**config.mk**
```make
export PLATFORM = ihp-sg13g2
export DESIGN_NAME = vector_gather_scatter_ctrl
export DESIGN_NICKNAME = d
export VERILOG_FILES = /design/src/rtl/vec_mem_pkg.sv /design/src/rtl/lane_index_fifo.sv /design/src/rtl/vector_gather_scatter_ctrl.sv
export SDC_FILE = /design/constraint.sdc
export NUM_CORES = 2
export LEC_CHECK = 0
export ABC_AREA = 1
export BUFFER_PORTS_ARGS = -buffer_cell sg13g2_buf_2
export CAP_MARGIN = 40
export CORE_ASPECT_RATIO = 0.8
export CORE_UTILIZATION = 50
export DETAILED_ROUTE_END_ITERATION = 8
export PLACE_DENSITY = 0.82
export SLEW_MARGIN = 20
export SYNTH_ARGS = -nofsm -noshare
export SYNTH_HDL_FRONTEND = slang
export SYNTH_HIERARCHICAL = 1
export SYNTH_SLANG_ARGS = --single-unit
export TNS_END_PERCENT = 20
```
**constraint.sdc**
```tcl
create_clock -name clk_i -period 3.05 [get_ports clk_i]
set_input_delay 0.305 -clock clk_i [delete_from_list [all_inputs] [get_ports clk_i]]
set_output_delay 0.305 -clock clk_i [all_outputs]
set_load 0.03 [all_outputs]
```
**src/rtl/vec_mem_pkg.sv**
```systemverilog
// Shared definitions for the vector gather/scatter controller.
// Holds the controller state encoding, the default parameter values, the packet
// typedefs describing vector (CPU-side) and scalar (memory-side) transfers at the
// default widths, and a small index-width helper.
package vec_mem_pkg;

  localparam int unsigned DefNumLanes      = 8;
  localparam int unsigned DefAddrW         = 32;
  localparam int unsigned DefDataW         = 64;
  localparam int unsigned DefSrcW          = 16;
  localparam int unsigned DefMaxOutstanding = 4;

  typedef enum logic [1:0] {
    StIdle,
    StIssue,
    StDrain,
    StRespond
  } gs_state_e;

  // Scalar memory request as seen on the mem_req_* bus.
  typedef struct packed {
    logic                write;
    logic [DefAddrW-1:0] addr;
    logic [DefDataW-1:0] wdata;
    logic [DefSrcW-1:0]  source;
  } mem_req_pkt_t;

  // Scalar memory read response.
  typedef struct packed {
    logic [DefDataW-1:0] data;
    logic [DefSrcW-1:0]  source;
  } mem_rsp_pkt_t;

  // Vector request as seen on the cpu_req_* bus.
  typedef struct packed {
    logic                            write;
    logic [DefNumLanes-1:0]          mask;
    logic [DefNumLanes*DefAddrW-1:0] addr;
    logic [DefNumLanes*DefDataW-1:0] wdata;
    logic [DefSrcW-1:0]              source;
  } vec_req_pkt_t;

  // Vector response as seen on the cpu_rsp_* bus.
  typedef struct packed {
    logic                            write;
    logic [DefNumLanes*DefDataW-1:0] rdata;
    logic [DefSrcW-1:0]              source;
    logic                            error;
  } vec_rsp_pkt_t;

  // Width of an index into n items; never zero so single-item configs still elaborate.
  function automatic int unsigned idx_w(input int unsigned n);
    return (n > 1) ? $clog2(n) : 1;
  endfunction

endpackage

```
**src/rtl/lane_index_fifo.sv**
```systemverilog
// Lane-index FIFO: remembers which lane each in-flight read belongs to, so the
// in-order memory responses can be steered back into the right rdata lane.
// Ports:
//   clk_i, reset_i   clock, synchronous active-high reset (empties the FIFO)
//   push_i/push_data_i  enqueue one lane index
//   pop_i            dequeue the head entry
//   head_o           lane index at the head
// The owner guarantees no push when full and no pop when empty.
module lane_index_fifo
  import vec_mem_pkg::*;
#(
  parameter int unsigned Depth = 4,
  parameter int unsigned Width = 3
) (
  input  logic             clk_i,
  input  logic             reset_i,
  input  logic             push_i,
  input  logic [Width-1:0] push_data_i,
  input  logic             pop_i,
  output logic [Width-1:0] head_o
);

  localparam int unsigned     PtrW    = idx_w(Depth);
  localparam logic [PtrW-1:0] LastPtr = PtrW'(Depth - 1);

  logic [Width-1:0] mem_q [Depth];
  logic [PtrW-1:0]  wr_ptr_q;
  logic [PtrW-1:0]  rd_ptr_q;

  always_ff @(posedge clk_i) begin
    if (reset_i) begin
      wr_ptr_q <= '0;
      rd_ptr_q <= '0;
      for (int unsigned i = 0; i < Depth; i++) begin
        mem_q[i] <= '0;
      end
    end else begin
      if (push_i) begin
        mem_q[wr_ptr_q] <= push_data_i;
        wr_ptr_q        <= (wr_ptr_q == LastPtr) ? '0 : wr_ptr_q + 1'b1;
      end
      if (pop_i) begin
        rd_ptr_q <= (rd_ptr_q == LastPtr) ? '0 : rd_ptr_q + 1'b1;
      end
    end
  end

  assign head_o = mem_q[rd_ptr_q];

endmodule

```
**src/rtl/vector_gather_scatter_ctrl.sv**
```systemverilog
// Vector gather/scatter controller.
// Accepts one vector request (per-lane address/data plus an active-lane mask),
// issues one scalar memory access per active lane in ascending lane order,
// collects in-order read responses into the lane they belong to, and returns a
// single vector response.
// Ports:
//   clk_i, reset_i        clock, synchronous active-high reset
//   cpu_req_*             vector request (valid/ready handshake)
//   cpu_rsp_*             vector response (valid/ready handshake, held stable)
//   mem_req_*             scalar memory request (valid/ready handshake)
//   mem_rsp_*             scalar in-order read responses, always accepted
module vector_gather_scatter_ctrl
  import vec_mem_pkg::*;
#(
  parameter int unsigned NUM_LANES       = DefNumLanes,
  parameter int unsigned ADDR_W          = DefAddrW,
  parameter int unsigned DATA_W          = DefDataW,
  parameter int unsigned SRC_W           = DefSrcW,
  parameter int unsigned MAX_OUTSTANDING = DefMaxOutstanding
) (
  input  logic                        clk_i,
  input  logic                        reset_i,
  // CPU request
  input  logic                        cpu_req_valid_i,
  output logic                        cpu_req_ready_o,
  input  logic                        cpu_req_write_i,
  input  logic [NUM_LANES-1:0]        cpu_req_mask_i,
  input  logic [NUM_LANES*ADDR_W-1:0] cpu_req_addr_i,
  input  logic [NUM_LANES*DATA_W-1:0] cpu_req_wdata_i,
  input  logic [SRC_W-1:0]            cpu_req_source_i,
  // CPU response
  output logic                        cpu_rsp_valid_o,
  input  logic                        cpu_rsp_ready_i,
  output logic                        cpu_rsp_write_o,
  output logic [NUM_LANES*DATA_W-1:0] cpu_rsp_rdata_o,
  output logic [SRC_W-1:0]            cpu_rsp_source_o,
  output logic                        cpu_rsp_error_o,
  // Memory request
  output logic                        mem_req_valid_o,
  input  logic                        mem_req_ready_i,
  output logic                        mem_req_write_o,
  output logic [ADDR_W-1:0]           mem_req_addr_o,
  output logic [DATA_W-1:0]           mem_req_wdata_o,
  output logic [SRC_W-1:0]            mem_req_source_o,
  // Memory response
  input  logic                        mem_rsp_valid_i,
  input  logic [DATA_W-1:0]           mem_rsp_data_i,
  input  logic [SRC_W-1:0]            mem_rsp_source_i
);

  localparam int unsigned     LaneW  = idx_w(NUM_LANES);
  localparam int unsigned     CntW   = $clog2(MAX_OUTSTANDING + 1);
  localparam logic [CntW-1:0] MaxOut = CntW'(MAX_OUTSTANDING);

  gs_state_e                 state_q;
  logic                      req_ready_q;
  logic                      rsp_valid_q;
  logic                      write_q;
  logic [NUM_LANES-1:0]      mask_q;
  logic [NUM_LANES*ADDR_W-1:0] addr_q;
  logic [NUM_LANES*DATA_W-1:0] wdata_q;
  logic [SRC_W-1:0]          source_q;
  logic [NUM_LANES*DATA_W-1:0] rdata_q;
  logic                      error_q;
  logic [NUM_LANES-1:0]      issued_q;
  logic [CntW-1:0]           outstanding_q;
  logic [CntW-1:0]           outstanding_d;

  logic [NUM_LANES-1:0] pending;
  logic [NUM_LANES-1:0] sel_onehot;
  logic [NUM_LANES-1:0] rest;
  logic [LaneW-1:0]     lane_sel;
  logic [LaneW-1:0]     fifo_head;
  logic                 accept;
  logic                 can_issue;
  logic                 mem_fire;
  logic                 rd_issue;
  logic                 rsp_take;
  logic                 last_issue;
  logic                 rsp_done;

  // Lanes still owed a memory access; the lowest one goes out first.
  assign pending    = mask_q & ~issued_q;
  assign sel_onehot = pending & ~(pending - NUM_LANES'(1));
  assign rest       = pending & (pending - NUM_LANES'(1));
  assign last_issue = (rest == '0);

  always_comb begin
    lane_sel = '0;
    for (int unsigned i = 0; i < NUM_LANES; i++) begin
      if (sel_onehot[i]) begin
        lane_sel = LaneW'(i);
      end
    end
  end

  // Writes are fire-and-forget, so only reads are throttled by the in-flight cap.
  assign can_issue       = write_q || (outstanding_q != MaxOut);
  assign mem_req_valid_o = (state_q == StIssue) && (|pending) && can_issue;
  assign mem_req_write_o = write_q;
  assign mem_req_addr_o  = addr_q[lane_sel*ADDR_W +: ADDR_W];
  assign mem_req_wdata_o = wdata_q[lane_sel*DATA_W +: DATA_W];
  assign mem_req_source_o = source_q;

  assign accept   = cpu_req_valid_i && req_ready_q;
  assign mem_fire = mem_req_valid_o && mem_req_ready_i;
  assign rd_issue = mem_fire && !write_q;
  // Stray responses (e.g. for reads abandoned by a reset) are dropped here.
  assign rsp_take = mem_rsp_valid_i && (outstanding_q != '0);
  assign rsp_done = rsp_valid_q && cpu_rsp_ready_i;

  always_comb begin
    outstanding_d = outstanding_q;
    if (rd_issue && !rsp_take) begin
      outstanding_d = outstanding_q + 1'b1;
    end else if (!rd_issue && rsp_take) begin
      outstanding_d = outstanding_q - 1'b1;
    end
  end

  lane_index_fifo #(
    .Depth (MAX_OUTSTANDING),
    .Width (LaneW)
  ) u_lane_fifo (
    .clk_i       (clk_i),
    .reset_i     (reset_i),
    .push_i      (rd_issue),
    .push_data_i (lane_sel),
    .pop_i       (rsp_take),
    .head_o      (fifo_head)
  );

  always_ff @(posedge clk_i) begin
    if (reset_i) begin
      state_q       <= StIdle;
      req_ready_q   <= 1'b0;
      rsp_valid_q   <= 1'b0;
      write_q       <= 1'b0;
      mask_q        <= '0;
      addr_q        <= '0;
      wdata_q       <= '0;
      source_q      <= '0;
      rdata_q       <= '0;
      error_q       <= 1'b0;
      issued_q      <= '0;
      outstanding_q <= '0;
    end else begin
      outstanding_q <= outstanding_d;

      if (rsp_take) begin
        rdata_q[fifo_head*DATA_W +: DATA_W] <= mem_rsp_data_i;
        if (mem_rsp_source_i != source_q) begin
          error_q <= 1'b1;
        end
      end

      unique case (state_q)
        StIdle: begin
          if (accept) begin
            req_ready_q <= 1'b0;
            write_q     <= cpu_req_write_i;
            mask_q      <= cpu_req_mask_i;
            addr_q      <= cpu_req_addr_i;
            wdata_q     <= cpu_req_wdata_i;
            source_q    <= cpu_req_source_i;
            rdata_q     <= '0;
            error_q     <= 1'b0;
            issued_q    <= '0;
            state_q     <= (|cpu_req_mask_i) ? StIssue : StRespond;
          end else begin
            req_ready_q <= 1'b1;
          end
        end
        StIssue: begin
          if (mem_fire) begin
            issued_q <= issued_q | sel_onehot;
            if (last_issue) begin
              state_q <= StDrain;
            end
          end
        end
        StDrain: begin
          if (outstanding_q == '0) begin
            state_q <= StRespond;
          end
        end
        StRespond: begin
          // Response flag is raised one cycle after entry so all captured data
          // has settled into the output registers before it is presented.
          if (!rsp_valid_q) begin
            rsp_valid_q <= 1'b1;
          end else if (rsp_done) begin
            rsp_valid_q <= 1'b0;
            req_ready_q <= 1'b1;
            state_q     <= StIdle;
          end
        end
        default: begin
          state_q <= StIdle;
        end
      endcase
    end
  end

  assign cpu_req_ready_o  = req_ready_q;
  assign cpu_rsp_valid_o  = rsp_valid_q;
  assign cpu_rsp_write_o  = write_q;
  assign cpu_rsp_rdata_o  = rdata_q;
  assign cpu_rsp_source_o = source_q;
  assign cpu_rsp_error_o  = error_q;

endmodule
```
Yosys cells after proc, flatten, opt, wreduce, memory -nomap -nowiden
Memory sizes are Yosys's and may differ from the RTL's. A register that Yosys moved wholly into a read port is not among the register bits.
Index checks and enable logic that the tools add are counted.
Storage, ports and cells
  flip-flop bits (word level): 1325
  bits in latches: 0
  RAM bits: 12
  ROM bits: 0
  input port bits: 879
  output and inout bits: 646
  word-level logic and storage cells: 117
  memories: 1
Memories
  u_lane_fifo.mem_q: words 4, width 3, rd ports 1, clocked after Yosys merged registers in 1, wr ports 4, line lane_index_fifo.sv:26  | logic [Width-1:0] mem_q [Depth];
Cells by class
  add/subtract/negate cells: 6
  multiply operators: 0
  divide/modulo/power cells: 0
  $lt $le $gt $ge: 0
  equal/unequal tests: 13
  shift-type cells: 4
  mux-type cells: 46
  bitwise logic cells: 6
  reductions and logical operators: 27
Operator list (count)
  $mux W512: 3
  $bwmux W512: 1
  $shift A64 B34 Y512 const A: 1
  $shiftx A512 B10 Y64: 1
  $shiftx A64 B34 Y512: 1
  $shiftx A256 B9 Y32: 1
  $neg A9 Y34: 1
  $mux W3: 9
  $and A8 B8 Y8: 3
  $mux W2: 12
  $mux W1: 16
  $mux W8: 2
  $ne A16 B16 Y1: 1
  $not A8 Y8: 2
  $pmux W8 S2: 1
  $reduce_or A8 Y1: 2
  $ne A2 B2 Y1 const B: 6
  $logic_and A1 B1 Y1: 9
  $eq A2 B2 Y1 const B: 4
  $logic_not A8 Y1: 1
  $or A8 B8 Y8: 1
  $pmux W2 S4: 1
  $sub A8 B1 Y8 const B: 1
  $reduce_and A3 Y1: 2
  15 further kinds: 20

Logic depth before layout (Yosys ltp)
  depth after elaboration: 13
  depth in mapped cells: 20
  gate-level depth less buffers: 14

Hierarchy
Netlist, hierarchy kept.
Modules (own cells, without submodules)
  vector_gather_scatter_ctrl: instances 1, cells each 7535, area each 116492.7 um^2
  lane_index_fifo: instances 1, cells each 101, area each 1560.3 um^2

Least setup slack after synthesis
No wires, ideal clock.
  kind: register -> output
  from: reg mask_q[0]
  to: out mem_req_wdata_o[43]
  arrival time: 1477 ps
  required time: 2745 ps
  setup slack: 1268 ps
  stages on the path, launching flop included: 21
  path buffers: 7
  path through: dfrbpq_1 -> buf_4 -> nand2_2 -> nand3_1 -> buf_4 -> nor2_2 -> nand2_2 -> nor2_2 -> nand3_1 -> buf_4 -> nand3_1 -> buf_8 -> inv_4 -> buf_8 -> buf_16 -> buf_8 -> nor2_1 -> o21ai_1 -> nand2_1 -> nand2_2 -> nand2_1
Between the ends
  word-level cells in the longest chain between the ends: 12
RTL lines
  start: declaration: line vector_gather_scatter_ctrl.sv:59  | logic [NUM_LANES-1:0] mask_q;
  start signal: assignment: line vector_gather_scatter_ctrl.sv:162  | mask_q <= cpu_req_mask_i;
  $and A8 B8 Y8 (*): line vector_gather_scatter_ctrl.sv:83  | assign pending = mask_q & ~issued_q;
  $sub A8 B1 Y8 (*): line vector_gather_scatter_ctrl.sv:84  | assign sel_onehot = pending & ~(pending - NUM_LANES'(1));
  $not A8 Y8 (*): line vector_gather_scatter_ctrl.sv:84
  $and A8 B8 Y8 (*): line vector_gather_scatter_ctrl.sv:84
  $mux W1: line vector_gather_scatter_ctrl.sv:91  | if (sel_onehot[i]) begin
  $mux W3 (5 in a row): line vector_gather_scatter_ctrl.sv:91
  $mux W3 (*): line vector_gather_scatter_ctrl.sv:91
  $shiftx A512 B10 Y64 (*): line vector_gather_scatter_ctrl.sv:102  | assign mem_req_wdata_o = wdata_q[lane_sel*DATA_W +: DATA_W];
  end: declaration: line vector_gather_scatter_ctrl.sv:43  | output logic [DATA_W-1:0] mem_req_wdata_o,
Every way passes the cells marked *; elsewhere a longest branch is shown, timed or not.

Worst setup path in the final report
  from: reg issued_q[0]
  to: out mem_req_wdata_o[19]
Between the ends
  word-level cells in the longest chain between the ends: 13
RTL lines
  start: declaration: line vector_gather_scatter_ctrl.sv:65  | logic [NUM_LANES-1:0] issued_q;
  start signal: assignment: line vector_gather_scatter_ctrl.sv:176  | issued_q <= issued_q | sel_onehot;
  $not A8 Y8 (*): line vector_gather_scatter_ctrl.sv:83
  $and A8 B8 Y8 (*): line vector_gather_scatter_ctrl.sv:83
  $sub A8 B1 Y8 (*): line vector_gather_scatter_ctrl.sv:84
  $not A8 Y8 (*): line vector_gather_scatter_ctrl.sv:84
  $and A8 B8 Y8 (*): line vector_gather_scatter_ctrl.sv:84
  $mux W1: line vector_gather_scatter_ctrl.sv:91
  $mux W3 (5 in a row): line vector_gather_scatter_ctrl.sv:91
  $mux W3 (*): line vector_gather_scatter_ctrl.sv:91
  $shiftx A512 B10 Y64 (*): line vector_gather_scatter_ctrl.sv:102
Marked as above.

==> results.yml <==
clocking:
  clk_latency_ns: 0.46
  cts_tree: "done"
  h-tree-depth: 5
  cts_sinks: 1339
  cts_root_buffer: "buf_16"
  cts_buffer_depth: 4
  clk_pin_slew_ns: 0.03
  numCtsBuffers: 217
logic_synthesis:
  syn_area_um2: 118000
  synth_seq_cells: 1339
  synth_area_leaders: "dfrbpq_1 56%, o21ai_1 9.6%, a21oi_1 8.2%, nor2_1 5.1%, inv_1 4.4%"
  synth_warnings: 4
  syn_inst: 7636
  yosys.area.top_type: "dfrbpq_1"
  avgSynthCellArea_um2: 15.5
  yosysSeqAreaShare_pct: 55.6
  synthDistinctLibCells: 27
  synth_ff_type: "dfrbpq_1"
  yosysTopAreaCellShare_pct: 55.6
pwr:
  p_leak_nw: 5740
  power.total_mw: 66.9
  power.density_nw_per_um2: 402
  ir_drop_mv: 14.6
die:
  ios: 1525
  initial_utilization_pct: 50.5
  rows: 114
  nWellTaps: 0
  fp.dieH_um: 470
  die_x_um: 578
  die-area_um2: 272000
  coreArea_um2: 234000
job:
  drv_cap: 0
placed_design:
  gp_congestion: 0.654
  dpl.hpwl_um: 331000
  placedCellCount: 10800
  portBuffers: 1524
routing:
  drc: 0
  dr_wl_metal4_um: 92900
  wirelength_um: 482000
  wire_per_inst_um: 40.8
  drt-initial-drc-count: 11100
  dr.pass1.iters: 5
  metal2_length_um: 196000
  vias: 78900
  viasPerCell: 6.69
  wl_metal3_um: 186000
  ant_nets: 0
cells_and_area:
  finalNonFillerCells: 11800
  syn_to_final_growth_pct: 40.9
  mostFrequentLayoutCells: "1,599 x buf_2, 1,339 x dfrbpq_1, 1,339 x tiehi"
  final_nets: 12700
  postLayoutCoreUtil_pct: 71.1
  layout_commonest_cell: "buf_2"
  drive_above_1_share_pct: 17.6
setup_path:
  start_kind: "flop"
  worstPathRequired_ns: 2.74
  crit_path_max_fanout: 8
  setup.worst_path.end_class: "primary output"
  cp_data_arrival_time_ns: 2.60
  path_class: "reg -> out"
sta:
  finalHoldViolCount: 0
  slew_viol_final: 0
  tightestPinTransition_ns: 0.399
  rsz0062_at_grt: "true"
  min_period_ns: 2.90
  slew_headroom_pct: 84.1
  drv_fanout: 1
  setup_viol: 0
  max_freq_mhz: 345
  hold_slack_ns: 0.0943
  clock-skew-final_ns: 0.0251
  fin_crit_sh_pct: 95.2
  fin_setup_tns_ns: 0
outcome:
  violations: "fanout limit"
  status: "complete, but fails checks"
global_routing:
  grt_max_degree: 17
  grt_pass1_vias: 71600
  grtUsageTotal_pct: 21.3
  antenna_found_initial: 8
  grt_overflow: 0
  grt_pass1_wl_um: 645000
worst_hold_path:
  hp-class: "in -> reg"
## flip-flops by register name, indices dropped and copies added, names as in the netlist, named ones only
signal                count
cpu_rsp_write_o           1
cpu_rsp_rdata_o         512
outstanding_q             3
issued_q                  8
u_lane_fifo/mem_q        12
u_lane_fifo/rd_ptr_q      2
addr_q                  256
wdata_q                 512
cpu_rsp_error_o           1
state_q                   2
u_lane_fifo/wr_ptr_q      2
cpu_rsp_valid_o           1
cpu_req_ready_o           1
mask_q                    8
cpu_rsp_source_o         16
## kinds of logic after synthesis
logic type	after synthesis	synth area share, %
xor gates and xnor gates	16	0.197
other	2	0.0123
AOI/OAI and AO/OA	2579	20.2
and+or+nand+nor	2008	13.4
DFF	1339	55.6
buffers and inverters	1692	10.6
## path summary, 6_finish.rpt
check	start	end	slack, ns	depth (start not counted)
max	issued_q[0]	mem_req_wdata_o[19]	0.15	21
min	cpu_req_addr_i[16]	addr_q[16]	0.09	3
max reg2reg	state_q[0]	wdata_q[261]	0.53	12
min reg2reg	u_lane_fifo/mem_q[1][2]	u_lane_fifo/mem_q[1][2]	0.28	2
## synth_stat cells, types with 4 or more instances
cell type and number:
nor2_2 65, inv_1 961, a21oi_1 1070, buf_4 94
xnor2_1 16, nand2_1 569, and2_1 4, buf_1 294
a22oi_1 266, buf_2 293, nand2_2 6, inv_2 6
o21ai_1 1243, nand4_1 9, dfrbpq_1 1339, nand3_1 511
nor3_1 6, nor2_1 825, buf_8 40, nor2b_1 7
## report_power, final
part	internal (mW)	switching (mW)
clock network	10.8	5.87
logic	6.81	14.4
registers	27.7	1.41
total	45.3	21.7
## per-stage QoR
| step | setup WS (ns) | cell area [µm²] |
|---|---|---|
| finish | 0.148 | 166000 |
| floorplan | 1.27 | 128000 |
| CTS | 0.00609 | 165000 |
| detailed placement | 0.151 | 142000 |
| global placement | 0.210 | 142000 |
| global route | -0.114 | 166000 |
## critical path, cell delays in order (launching register included)
cell and delay [ns]:
dfrbpq_1 0.18, inv_2 0.04, nand2_2 0.04, nand3_1 0.14
buf_2 0.12, nor3_2 0.11, nand2_2 0.08, nor2_2 0.10
nor3_2 0.07, buf_8 0.09, buf_8 0.09, buf_4 0.10
buf_4 0.10, buf_4 0.11, buf_4 0.11, nor2_1 0.09
nor2_1 0.08, o21ai_1 0.08, nand2_1 0.10, nand2_1 0.07
nand2_1 0.11, buf_2 0.15
## per-layer routing
| layer | track usage (%) | vias to the layer above | share of wire (%) |
|---|---|---|---|
| Metal4 | 8.55 | 541 | 19 |
| Metal5 | 0.637 | - | 1.3 |
| Metal3 | 29.8 | 8588 | 39 |
| Metal2 | 48.8 | 36600 | 41 |
| Metal1 | - | 33200 | - |
## repair_timing
item                       in CTS  in global routing
pin swaps                       2                 14
hold endpoints to repair      806                 28
cloned                          0                  0
setup endpoints to repair      96                 96
hold buffers                  772                 25
resized for setup              25                229
setup buffers                   6                  4
## layout make-up
type | instances | area [µm²]
sequential | 1339 | 65600
fill | 9311 | 67600
timing repair buffer | 3323 | 35300
clock buffer | 226 | 10300
inverter | 969 | 5300
antenna | 9 | 49.0
multi-input combinational | 4603 | 40200
tie | 1339 | 9720
(Power assumes the default switching activity.)
